--- src/rtl/addsub_pkg.sv ---
`default_nettype none
// ============================================================================
// Module   : addsub_pkg
// Purpose  : Shared types and constants for the add/subtract accumulator
//            controller: sequencer states, default widths and signed limits.
// Revision : 1.0 - initial release
// ============================================================================
package addsub_pkg;

  // Sequencer states, fixed 3-bit encoding
  typedef enum logic [2:0] {
    IDLE   = 3'd0,
    ISSUE  = 3'd1,
    COMMIT = 3'd2,
    ERROR  = 3'd3,
    FULL   = 3'd4
  } state_t;

  localparam int W_DEF       = 5;
  localparam int MAX_OPS_DEF = 8;

  // Accumulator zero and signed range limits for the default width
  localparam logic signed [W_DEF-1:0] ACC_ZERO = '0;
  localparam int S_MAX = 15;
  localparam int S_MIN = -16;

endpackage
`default_nettype wire

--- src/rtl/btn_sync_edge.sv ---
`default_nettype none
// ============================================================================
// Module   : btn_sync_edge
// Purpose  : Two-flop synchroniser for a raw button plus a rising-edge
//            detector; provides both the synchronised level and a one-cycle
//            pulse per press.
// Revision : 1.0 - initial release
// ============================================================================
module btn_sync_edge (
  input  logic CLK,
  input  logic RST_N,
  input  logic btn,
  output logic level,
  output logic pulse
);

  logic sync1;
  logic sync2;
  logic sync_d;

  // Metastability chain followed by one history flop for edge detection
  always_ff @(posedge CLK) begin
    if (!RST_N) begin
      sync1  <= 1'b0;
      sync2  <= 1'b0;
      sync_d <= 1'b0;
    end else begin
      sync1  <= btn;
      sync2  <= sync1;
      sync_d <= sync2;
    end
  end

  assign level = sync2;
  assign pulse = sync2 & ~sync_d;

endmodule
`default_nettype wire

--- src/rtl/addsub_accum_ctrl.sv ---
`default_nettype none
// ============================================================================
// Module   : addsub_accum_ctrl
// Purpose  : Sequencer for the shared signed add/subtract datapath. Captures
//            one operand per enter press, issues it against the accumulator,
//            and commits the datapath result only when it reports no
//            overflow. Tracks a sticky overflow flag and committed-op count.
// Revision : 1.0 - initial release
// ============================================================================
module addsub_accum_ctrl
  import addsub_pkg::*;
#(
  parameter int W       = W_DEF,
  parameter int MAX_OPS = MAX_OPS_DEF,
  parameter int CW      = 4
) (
  input  logic          CLK,
  input  logic          RST_N,
  input  logic          btn_enter,
  input  logic          btn_clear,
  input  logic          sub_sel,
  input  logic [W-1:0]  sw_operand,
  output logic [W-1:0]  dp_a,
  output logic [W-1:0]  dp_b,
  output logic          dp_sub,
  input  logic [W-1:0]  dp_sum,
  input  logic          dp_valid,
  output logic [W-1:0]  acc,
  output logic          ovf,
  output logic          full,
  output logic          busy,
  output logic          done,
  output logic [CW-1:0] op_count
);

  localparam logic [CW-1:0] MAX_CNT = CW'(MAX_OPS);

  state_t        state;
  logic [W-1:0]  operand;
  logic          sub_reg;
  logic          enter_pulse;
  logic          clear_s;
  logic          enter_level_unused;
  logic          clear_edge_unused;
  logic [CW-1:0] next_count;

  btn_sync_edge u_enter_sync (
    .CLK   (CLK),
    .RST_N (RST_N),
    .btn   (btn_enter),
    .level (enter_level_unused),
    .pulse (enter_pulse)
  );

  // Clear is level-sensed, so only the synchronised level is consumed
  btn_sync_edge u_clear_sync (
    .CLK   (CLK),
    .RST_N (RST_N),
    .btn   (btn_clear),
    .level (clear_s),
    .pulse (clear_edge_unused)
  );

  assign next_count = op_count + CW'(1);

  // Operand capture, issue/commit sequencing and result bookkeeping
  always_ff @(posedge CLK) begin
    if (!RST_N) begin
      state    <= IDLE;
      acc      <= '0;
      operand  <= '0;
      sub_reg  <= 1'b0;
      op_count <= '0;
      ovf      <= 1'b0;
      done     <= 1'b0;
    end else begin
      done <= 1'b0;
      case (state)
        IDLE: begin
          // Clear wins over a coincident enter; that enter is dropped
          if (clear_s) begin
            acc      <= '0;
            op_count <= '0;
            ovf      <= 1'b0;
            state    <= IDLE;
          end else if (enter_pulse) begin
            operand <= sw_operand;
            sub_reg <= sub_sel;
            state   <= ISSUE;
          end
        end
        ISSUE: begin
          // Settle cycle for the combinational datapath
          state <= COMMIT;
        end
        COMMIT: begin
          done <= 1'b1;
          if (dp_valid) begin
            acc      <= dp_sum;
            op_count <= next_count;
            state    <= (next_count == MAX_CNT) ? FULL : IDLE;
          end else begin
            ovf   <= 1'b1;
            state <= ERROR;
          end
        end
        ERROR, FULL: begin
          // Only a clear leaves these terminal states
          if (clear_s) begin
            acc      <= '0;
            op_count <= '0;
            ovf      <= 1'b0;
            state    <= IDLE;
          end
        end
        default: state <= IDLE;
      endcase
    end
  end

  assign dp_a   = acc;
  assign dp_b   = operand;
  assign dp_sub = sub_reg;
  assign busy   = (state == ISSUE) || (state == COMMIT);
  assign full   = (op_count == MAX_CNT);

endmodule
`default_nettype wire

--- config.mk ---
export PLATFORM = ihp-sg13g2
export DESIGN_NAME = addsub_accum_ctrl
export DESIGN_NICKNAME = d
export VERILOG_FILES = /design/src/rtl/addsub_pkg.sv /design/src/rtl/btn_sync_edge.sv /design/src/rtl/addsub_accum_ctrl.sv
export SDC_FILE = /design/constraint.sdc
export NUM_CORES = 1
export LEC_CHECK = 0
export BUFFER_PORTS_ARGS = -buffer_cell sg13g2_buf_2
export CAP_MARGIN = 30
export CORE_UTILIZATION = 48
export CTS_BUF_LIST = sg13g2_buf_4
export DETAILED_ROUTE_END_ITERATION = 7
export GPL_TIMING_DRIVEN = 0
export PLACE_DENSITY = 0.84
export SKIP_LAST_GASP = 1
export SYNTH_ARGS = -nofsm -noshare
export SYNTH_HDL_FRONTEND = slang
export SYNTH_SLANG_ARGS = --single-unit
export TNS_END_PERCENT = 5
--- constraint.sdc ---
create_clock -name CLK -period 0.9 [get_ports CLK]
set_clock_uncertainty 0.1 [all_clocks]
set_input_delay 0.045 -clock CLK [delete_from_list [all_inputs] [get_ports CLK]]
set_output_delay 0.045 -clock CLK [all_outputs]
set_load 0.05 [all_outputs]
## Word-level counts from Yosys, hierarchy flattened

Cells that the tools add are included.

| word-level totals | value |
|---|---|
| flip-flop bits (word level) | 25 |
| RAM bits | 0 |
| bits of input ports | 16 |
| bits in latches | 0 |
| output and inout bits | 24 |
| memory bits (read-only) | 0 |
| word-level logic and storage cells | 52 |
| memories kept | 0 |

| operators by class | value |
|---|---|
| reductions and logical operators | 9 |
| div/mod/pow operators | 0 |
| $lt $le $gt $ge | 0 |
| shifts and indexed selects | 0 |
| multiplexer cells | 16 |
| multiply operators | 0 |
| bitwise gates (word level) | 3 |
| $add $sub $neg | 1 |
| equality and inequality tests | 11 |

Operators with widths:

| cell | count |
|---|---|
| $mux W3 | 5 |
| $pmux W3 S4 | 1 |
| $mux W5 | 2 |
| $pmux W5 S2 | 1 |
| $reduce_and A3 Y1 | 3 |
| $eq A4 B4 Y1 const B | 2 |
| $mux W4 | 2 |
| $pmux W4 S2 | 1 |
| $eq A3 B2 Y1 const B | 2 |
| $add A4 B1 Y4 const B | 1 |
| $ne A2 B1 Y1 const B | 2 |
| $ne A2 B2 Y1 const B | 2 |
| $eq A3 B1 Y1 const B | 1 |
| $eq A3 B3 Y1 const B | 1 |
| $logic_not A3 Y1 | 1 |
| $mux W1 | 3 |
| $ne A3 B2 Y1 const B | 1 |
| $reduce_or A3 Y1 | 1 |
| $not A1 Y1 | 2 |
| $pmux W1 S2 | 1 |
| $reduce_and A2 Y1 | 1 |
| $reduce_bool A2 Y1 | 1 |
| $reduce_or A2 Y1 | 1 |
| $and A1 B1 Y1 | 1 |
| $logic_or A1 B1 Y1 | 1 |

## Longest topological paths before layout

Gate-level depths: netlist of the first run.

| depth | value |
|---|---|
| word-level depth | 5 |
| mapped depth | 6 |
| gate-level depth less buffers | 4 |

## Hierarchy

From an unflattened synthesis of the first run, not the netlist that was laid out.

| second synthesis, totals | value |
|---|---|
| cells, all modules | 132 |
| area total of the unflattened synthesis | 2327.5 um^2 |

Modules (own cells, without submodules):

| module | instances | cells an instance | sequential area each (um^2) | area an instance (um^2) |
|---|---|---|---|---|
| addsub_accum_ctrl | 1 | 116 | 979.8 | 1939.3 |
| btn_sync_edge | 2 | 8 | 147.0 | 194.1 |

## Least setup slack after synthesis of the first run

No wires, ideal clock.

| timing | value |
|---|---|
| path kind | reg2out |
| from | reg op_count[3] |
| to | out full |
| stages on the path, launching flop included | 3 |
| slack | -0.358 ns |
| data required time | 0.755 ns |
| buffers on the path | 0 |
| arrival time | 1.113 ns |
| path through | dfrbpq_1 > inv_1 > nor4_1 |

| on the way | value |
|---|---|
| longest elaborated chain between the ends | 1 |

Ends and longest elaborated chain:

| what | line | source |
|---|---|---|
| start, declared | addsub_accum_ctrl.sv:33 | `output logic [CW-1:0] op_count` |
| start signal, assigned | addsub_accum_ctrl.sv:100 | `op_count <= next_count;` |
| $eq A4 B4 Y1 | addsub_accum_ctrl.sv:125 | `assign full = (op_count == MAX_CNT);` |
| end, declared | addsub_accum_ctrl.sv:30 | `output logic full,` |

No other way between the ends.

## Worst setup path in the final report of the first run

| timing | value |
|---|---|
| from | reg state[0] |
| to | reg sub_reg (netlist: dp_sub) |

| on the way | value |
|---|---|
| longest elaborated chain between the ends | 2 |

Ends and longest elaborated chain:

| what | line | source |
|---|---|---|
| start, declared | addsub_accum_ctrl.sv:38 | `state_t state;` |
| start signal, assigned | addsub_accum_ctrl.sv:101 | `state <= (next_count == MAX_CNT) ? FULL : IDLE;` |
| $logic_not A3 Y1 | addsub_accum_ctrl.sv:78 | `case (state)` |
| $reduce_and A3 Y1 (no line) | n/a |  |
| end signal, assigned | addsub_accum_ctrl.sv:88 | `sub_reg <= sub_sel;` |
| end, declared | addsub_accum_ctrl.sv:40 | `logic sub_reg;` |

No other way between the ends.
A chain may end at the register's enable or synchronous reset.

==> flow_metrics.tcl, run 1 <==
set metrics [dict create \
    num_tap_cells 0 \
    areaGrowthSynthToFinish_pct 46.6 \
    overflow 0 \
    synth_top_area_cell "dfrbpq_1" \
    crit_fanout 6 \
    drv_cap 0 \
    nFillCells 182 \
    rsz0062_at_grt "yes" \
    insertion_delay_ns 0.19 \
    critPathArrivalTime_ns 1.09 \
    syn_area_mm2 0.00220 \
    leakagePower_nw 96.3 \
    routedWlPerCell_um 22.0 \
    dp_hpwl_mm 3.38 \
    fin_crit_ns 1.12 \
    fmax_mhz 893 \
    ys_types 25 \
    setup_violations 20 \
    routed_wirelength_mm 4.87 \
    port_buffers 39 \
    antenna_found_initial 0 \
    cts_tree "done" \
    drt_iter0_drc 57 \
    synth_area_leaders "dfrbpq_1 56%, and2_1 4.9%, mux2_1 4.9%" \
    wl_metal2_mm 2.86 \
    fin_crit_sh 1.24 \
    clock_sinks 25 \
    end_kind "flop" \
    grt_pass1_wl_mm 7.32 \
    synthTopCellsByCount "25 x dfrbpq_1, 12 x and2_1, 12 x o21ai_1, 10 x inv_1, 10 x nand2_1" \
    core.rowCount 17 \
    cp_cell_sequence "buf_16 > nor3_2 > nand3_1 > buf_4 > mux2_1 > and2_1" \
    drc 0 \
    ir_drop_v 0.00703 \
    start_kind "flop" \
    ioPinCount 40 \
    cts_made_buffers 5 \
    slowest_delay_ns 0.21 \
    finalHoldViolCount 0 \
    die_h_um 103 \
    cts_max_path_buffers 2 \
    grt_pass1_vias 1109 \
    placed_cell_area_mm2 0.00278 \
    insertedDiodeCount 0 \
    fin_nets 236 \
    drv_slew 0 \
    root_buffer "buf_4" \
    postSynthAreaPerCell_um2 17.6 \
    final_cell_area_mm2 0.00323 \
    pwr_density_cell_mw_per_mm2 735 \
    slowest_stage "dfrbpq_2" \
    wl_metal4_um 415 \
    critPathKind "reg -> reg" \
    ys_ff_latch 25 \
    dr_wl_metal3_mm 1.59 \
    drt_first_pass_iters 4 \
    drv_fanout 0 \
    start_util 0.510 \
    max-slew-margin-rel 0.937 \
    fp.dieW_um 103 \
    hp-class "in -> reg" \
    tightest_slew_ns 0.158 \
    coreArea_mm2 0.00432 \
    vias 1126 \
    ant_nets 0 \
    h-tree-depth 2 \
    vias_per_cell 5.10 \
    synth_top_cell_area_share 0.556 \
    synth_most_common_cell "dfrbpq_1" \
    syn_inst 125 \
    clk_pin_slew_ns 0.05 \
    die-area_mm2 0.0106 \
    place_congestion 0.492 \
    layout_setup_ws_ns -0.219 \
    status "finished with violations" \
    synthFlopType "dfrbpq_1" \
    required_ns 0.87 \
    grt_max_degree 9 \
    grt_usage 0.0642 \
    layout-drive-gt1-share 0.294 \
    power.total_mw 2.37 \
    violations "negative setup slack" \
    yosys_warnings 1 \
    ys_seq_area_frac 0.556 \
]
==> cell families (layout without fill, tap and decap cells) <==
logic type             count (synthesis)  after routing  synth area share
and+or+nand+nor                       51             51             0.213
buffers and inverters                 20             92            0.0824
AOI/OAI and AO/OA                     22             22            0.0955
muxes                                  6              6            0.0494
DFF                                   25             25             0.556
other                                  1             25           0.00330
==> routing by layer <==
layer,up-vias,share of wire,GRT usage
Metal5,-,0.00062,0
Metal4,2,0.085,0.00418
Metal3,60,0.33,0.0781
Metal2,473,0.59,0.191
Metal1,591,-,-
==> path summary, 6_finish.rpt <==
| kind | cells after the start | startpoint | to | slack [ns] |
|---|---|---|---|---|
| worst max-delay path | 6 | state[0] | dp_sub | -0.22 |
| worst min register to register | 1 | u_enter_sync.sync1 | u_enter_sync.level | 0.17 |
| worst min-delay path | 4 | dp_valid | state[1] | 0.02 |
| worst max register to register | 6 | state[0] | dp_sub | -0.22 |
==> power breakdown <==
group	switching, mW	total (mW)	internal [mW]
clock network	0.234	0.449	0.215
registers	0.0211	1.57	1.55
logic	0.174	0.352	0.178
==> layout by cell type, fill, tap and decap left out, types with 5 or more instances in the layout <==
| cell | n |
|---|---|
| inv_1 | 13 |
| nand2b_1 | 7 |
| dlygate4sd3_1 | 10 |
| dfrbpq_2 | 6 |
| o21ai_1 | 12 |
| buf_1 | 17 |
| a21oi_1 | 5 |
| buf_2 | 39 |
| and2_1 | 12 |
| buf_4 | 7 |
| dfrbpq_1 | 19 |
| nand2_1 | 10 |
| tiehi | 25 |
| mux2_1 | 6 |
==> critical path, delay by kind of cell, from the launching register on <==
family	cells	cell delay, ns
AND/OR/NAND/NOR	3	0.33
buffers and inverters	2	0.21
flip-flops	1	0.21
multiplexers	1	0.15
==> final cells by class <==
class	instances	area, µm²	area share
Tie cell	25	181	0.0562
Clock inverter	3	16.3	0.00506
Multi-Input combinational cell	79	815	0.252
Buffer	8	88.9	0.0275
Sequential cell	25	1240	0.383
Timing Repair Buffer	66	766	0.237
Inverter	10	54.4	0.0169
Clock buffer	5	72.6	0.0225
==> sequential cells by signal, indices dropped and copies added (netlist names), 3 cells and up <==
register,flops
acc,5
dp_b,5
op_count,4
state,3
==> metrics by stage <==
| stage | std cells | util | worst slack, ns | setup TNS (ns) | hold WS, ns |
|---|---|---|---|---|---|
| 3_3_place_gp | 188 | 0.636 | -0.143 | -1.74 | 0.102 |
| 4_1_cts | 213 | 0.719 | -0.182 | -2.62 | 0.00706 |
| 2_1_floorplan | 149 | - | -0.0673 | -0.924 | 0.0323 |
| 3_5_place_dp | 192 | 0.643 | -0.326 | -4.97 | 0.105 |
| 6_report | 221 | 0.748 | -0.219 | -2.75 | 0.0177 |
| 5_1_grt | 221 | 0.748 | -0.264 | -4.17 | 0.00759 |
==> repair_timing <==
| item | CTS | global route |
|---|---|---|
| hold endpoints to repair | 13 | 0 |
| setup endpoints to repair | 22 | 25 |
| resized for setup | 12 | 8 |
| setup buffers | 5 | 8 |
| pin swaps | 3 | 6 |
| hold buffers | 10 | 0 |
Power figures use the tool's default switching activity.
==> run 2, diff against run 1 <==
- SKIP_LAST_GASP: 1 -> unset
==> run 2 against run 1 <==
Effect of this change: the flow finishes with violations (negative hold slack, negative setup slack); sequential share of layout area grew 0.13 points; hold slack lost 0.025 ns; core utilization shrank 0.25 points; combinational power is essentially flat; global-route usage is essentially flat; total power is essentially flat; maximum frequency shrank 0.27%; count of clock-buffer cells in the layout is the same; via count shrank 1.5%; critical path depth is the same.
==> flow_metrics.tcl, run 2 (synthesized netlist as in run 1, its figures left out) <==
set metrics [dict create \
    drv_fanout 0 \
    drt_iter0_drc 70 \
    ioPinCount 40 \
    crit_fanout 8 \
    antenna_found_initial 0 \
    slowest_stage "dfrbpq_2" \
    layout-drive-gt1-share 0.301 \
    vias 1109 \
    cts_made_buffers 5 \
    drc 0 \
    layout_setup_ws_ns -0.222 \
    num_tap_cells 0 \
    dp_slack_ns -0.326 \
    die-area_mm2 0.0106 \
    clk_pin_slew_ns 0.05 \
    fp.dieW_um 103 \
    vias_per_cell 5.06 \
    drt_first_pass_iters 4 \
    required_ns 0.88 \
    reg2reg_from "state[2]" \
    end_kind "flop" \
    reg2reg_slack_ns -0.22 \
    drv_cap 0 \
    slowest_delay_ns 0.20 \
    fin_crit_sh 1.25 \
    root_buffer "buf_4" \
    h-tree-depth 2 \
    ir_drop_v 0.00583 \
    grt_usage 0.0638 \
    start_kind "flop" \
    overflow 0 \
    endpoint "dp_sub" \
    leakagePower_nw 97.2 \
    critPathKind "reg -> reg" \
    rsz0062_at_grt "yes" \
    grt_max_degree 9 \
    fin_crit_ns 1.12 \
    critPathArrivalTime_ns 1.10 \
    drv_slew 0 \
    ant_nets 0 \
    max-slew-margin-rel 0.930 \
    pwr_density_cell_mw_per_mm2 738 \
    dp_hpwl_mm 3.38 \
    routed_wirelength_mm 4.81 \
    tightest_slew_ns 0.177 \
    grt_pass1_wl_mm 7.24 \
    grt_pass1_vias 1097 \
    final_common_cell "buf_2" \
    hold_buffers 8 \
    hp-class "in -> reg" \
    cts_tree "done" \
    die_h_um 103 \
    routedWlPerCell_um 22.0 \
    setup_violations 19 \
    setup.worst_path.start "state[2]" \
    status "finished with violations" \
    fin_nets 234 \
    holdWs_ns -0.00746 \
    finalHoldViolCount 1 \
    coreArea_mm2 0.00432 \
    power.total_mw 2.37 \
    fmax_mhz 891 \
    start_util 0.510 \
    place_congestion 0.492 \
    insertion_delay_ns 0.19 \
    areaGrowthSynthToFinish_pct 46.1 \
    final_cell_mix "38 x buf_2, 25 x tiehi, 19 x dfrbpq_1, 16 x buf_1, 13 x inv_1" \
    cts_max_path_buffers 2 \
    worst_r2r_endpoint "dp_sub" \
    insertedDiodeCount 0 \
    core.rowCount 17 \
    port_buffers 39 \
    worstRegToRegCells 6 \
    violations "negative hold slack, negative setup slack" \
    cp_cell_sequence "buf_8 > nor2_1 > nand3_1 > buf_4 > mux2_1 > and2_1" \
    clock_sinks 25 \
]
## run 2: changes by cell type in the layout (fill, tap and decap cells not counted)
cell | before | now
buf_1 | 17 | 16
buf_2 | 39 | 38
buf_4 | 7 | 8
buf_8 | 4 | 5
dlygate4sd3_1 | 10 | 8
## run 2: per-layer routing
metal   up-vias  global-route usage  wire length (µm)
Metal1      590                   -                 -
Metal2      472               0.192              2960
Metal3       45              0.0764              1590
Metal4        2             0.00418               246
Metal5        -                   0                12
## run 2: layout make-up
class / count / area (µm²)
sequential: 25 / 1240
fill: 181 / 1100
multi-input combinational: 79 / 815
timing repair buffer: 64 / 755
tie: 25 / 181
buffer: 8 / 88.9
clock buffer: 5 / 72.6
inverter: 10 / 54.4
clock inverter: 3 / 16.3
## run 2: worst min path at each step
stage	from	to	slack [ns]	cells past startpoint
after floorplan	RST_N	op_count[0]	0.03	2
after global placement	btn_enter	u_enter_sync.sync1	0.10	2
after detailed placement	btn_enter	u_enter_sync.sync1	0.11	2
after CTS	RST_N	state[1]	-0.02	3
after global routing	RST_N	state[1]	-0.0005	3
final	RST_N	state[1]	-0.007	3
## run 2: power breakdown
part           switching (mW)  total, mW  internal [mW]
logic                   0.172      0.350          0.178
clock network           0.237      0.453          0.215
registers              0.0209       1.57           1.55
total                   0.430       2.37           1.94
## run 2: worst max-delay path: cells and delay by family (launching register included)
kind | cells | cell delay [ns]
and+or+nand+nor | 3 | 0.35
buffers and inverters | 2 | 0.21
DFF | 1 | 0.20
muxes | 1 | 0.14
## run 2: through the flow
step	std cells	TNS, ns	hold slack [ns]	utilization	cell area (µm²)
floorplan	149	-0.924	0.0323	-	2390
global placement	188	-1.74	0.102	0.636	2750
detailed placement	192	-4.97	0.105	0.643	2780
CTS	211	-2.30	-0.0198	0.719	3100
global route	219	-3.81	-0.000453	0.745	3220
finish	219	-2.83	-0.00746	0.745	3220
## run 2: timing repair
| item | 4_1_cts | 5_1_grt |
|---|---|---|
| setup buffers | 5 | 8 |
| setup endpoints to repair | 22 | 20 |
| gates resized for setup | 19 | 5 |
| hold endpoints to repair | 12 | 1 |
| pin swaps | 5 | 11 |
==> run 3, diff against run 2 <==
- CORE_UTILIZATION: 48 -> 50
- SETUP_SLACK_MARGIN: unset -> 0.3
- clock period: 0.9 -> 1.3 ns (I/O delays scaled with it)
==> run 3 against run 2 <==
Effect of this change: the run now ends clean; register-to-register slack improved by 0.40 ns; maximum frequency decreased by 0.43%; sequential power decreased by 31%; largest power group unchanged; sequential share of layout area increased by 0.41 points; count of clock-buffer cells in the layout unchanged; die area decreased by 2.6%; wire length decreased by 6.9%.
==> flow_metrics.tcl, run 3 (synthesized netlist as in run 1, its figures left out) <==
set metrics [dict create \
    critPathKind "reg -> reg" \
    rsz0062_at_grt "yes" \
    core.rowCount 17 \
    clk_pin_slew_ns 0.05 \
    start_util 0.521 \
    die-area_mm2 0.0103 \
    drt_first_pass_iters 4 \
    hp-class "in -> reg" \
    postLayoutCoreUtil 0.749 \
    drv_fanout 0 \
    finalHoldViolCount 0 \
    insertedDiodeCount 0 \
    vias 1107 \
    num_tap_cells 0 \
    clock_sinks 25 \
    grt_pass1_vias 1082 \
    layout-drive-gt1-share 0.277 \
    required_ns 1.27 \
    final_common_cell "buf_2" \
    fin_crit_ns 1.13 \
    start_kind "flop" \
    insertion_delay_ns 0.19 \
    nFillCells 186 \
    antenna_found_initial 0 \
    crit_fanout 7 \
    status "finished clean" \
    p_int_mw 1.35 \
    cts_made_buffers 5 \
    ant_nets 0 \
    cts_tree "done" \
    metal2_usage 0.190 \
    port_buffers 39 \
    finalNonFillerCells 220 \
    tightest_slew_ns 0.168 \
    root_buffer "buf_4" \
    areaGrowthSynthToFinish_pct 43.7 \
    max-slew-margin-rel 0.933 \
    pwr_density_cell_mw_per_mm2 518 \
    fin_nets 235 \
    routed_wirelength_mm 4.48 \
    end_kind "flop" \
    place_congestion 0.507 \
    ir_drop_v 0.00728 \
    power.total_mw 1.64 \
    grt_busiest_layer "Metal2" \
    p_switching_uw 295 \
    p_clk_frac 0.190 \
    fp.dieW_um 101 \
    grt_max_degree 9 \
    routedWlPerCell_um 20.4 \
    drt_iter0_drc 68 \
    overflow 0 \
    grt_usage 0.0642 \
    p_sw_frac 0.180 \
    setup_violations 0 \
    die_h_um 101 \
    cts_max_path_buffers 2 \
    fmax_mhz 887 \
    use_metal4 0.00142 \
    grtUsagemetal3 0.0812 \
    finalSetupTns_ns 0 \
    p_seq_frac 0.660 \
    ioPinCount 40 \
    dp_hpwl_mm 3.12 \
    drv_slew 0 \
    place_inst 192 \
    h-tree-depth 2 \
    vias_per_cell 5.03 \
    coreArea_mm2 0.00423 \
    critPathArrivalTime_ns 1.09 \
    fin_crit_sh 0.867 \
    combPwrFrac 0.150 \
    drc 0 \
    final_cell_mix "39 x buf_2, 25 x tiehi, 23 x dfrbpq_1, 17 x buf_1, 13 x inv_1" \
    leakagePower_nw 89.2 \
    drv_cap 0 \
    grt_pass1_wl_mm 7.30 \
]
## run 3: cell count changes in the layout (fill, tap and decap cells not counted), sizes merged
| cell | change |
|---|---|
| dlygate4sd3 | +1 |
## run 3: power by group through the flow
stage	logic, mW	clock network (mW)	registers (mW)
after detailed placement	0.183	0	1.10
after global placement	0.175	0	1.10
final	0.246	0.312	1.08
after floorplan	0.107	0	1.12
after global routing	0.264	0.351	1.08
after CTS	0.240	0.324	1.08
## run 3: cell type report
class / count / area [µm²] / area share
plain buffers: 10 / 127 / 0.0401
tie cells: 25 / 181 / 0.0573
clock buffers: 5 / 72.6 / 0.0229
inverters: 10 / 54.4 / 0.0172
multi-input cells: 79 / 815 / 0.257
repair buffers: 63 / 671 / 0.212
clock inverters: 3 / 16.3 / 0.00516
flip-flops and latches: 25 / 1230 / 0.388
## run 3: repair_timing
| action | 4_1_cts | 5_1_grt |
|---|---|---|
| resized for setup | 12 | 0 |
| setup buffers | 9 | 2 |
| hold endpoints to repair | 9 | 0 |
| pin swaps | 4 | 1 |
| setup endpoints to repair | 19 | 20 |
| hold buffers | 9 | 0 |
## run 3: worst paths after layout
path              slack [ns]                  to                from  cells past startpoint
setup / recovery        0.17              acc[0]            state[0]                      7
hold / removal          0.02             dp_b[1]               RST_N                      3
setup reg to reg        0.17              acc[0]            state[0]                      7
hold reg to reg         0.17  u_clear_sync.level  u_clear_sync.sync1                      1
## run 3: per-layer routing
metal	up-vias	share of wire	routed length [µm]
Metal1	594	-	-
Metal2	482	0.60	2680
Metal3	31	0.37	1680
Metal4	0	0.028	124
Metal5	-	0	0
## run 3: stage by stage
stage                     hold WS (ns)  worst slack, ns  cell area, µm²
after global placement           0.120            0.268            2750
after floorplan                 0.0523            0.295            2390
after detailed placement         0.123           0.0921            2770
after CTS                       0.0199            0.201            3150
after global routing            0.0148            0.101            3170
final                           0.0165            0.173            3170
## run 3: worst max-delay path, cell delays in order, from the launching register on
cell and delay (ns):
dfrbpq_1 0.19, buf_8 0.08, buf_16 0.07, nand3b_1 0.16, nor2_2 0.19, buf_1 0.12, nand2_1 0.06, o21ai_1 0.04
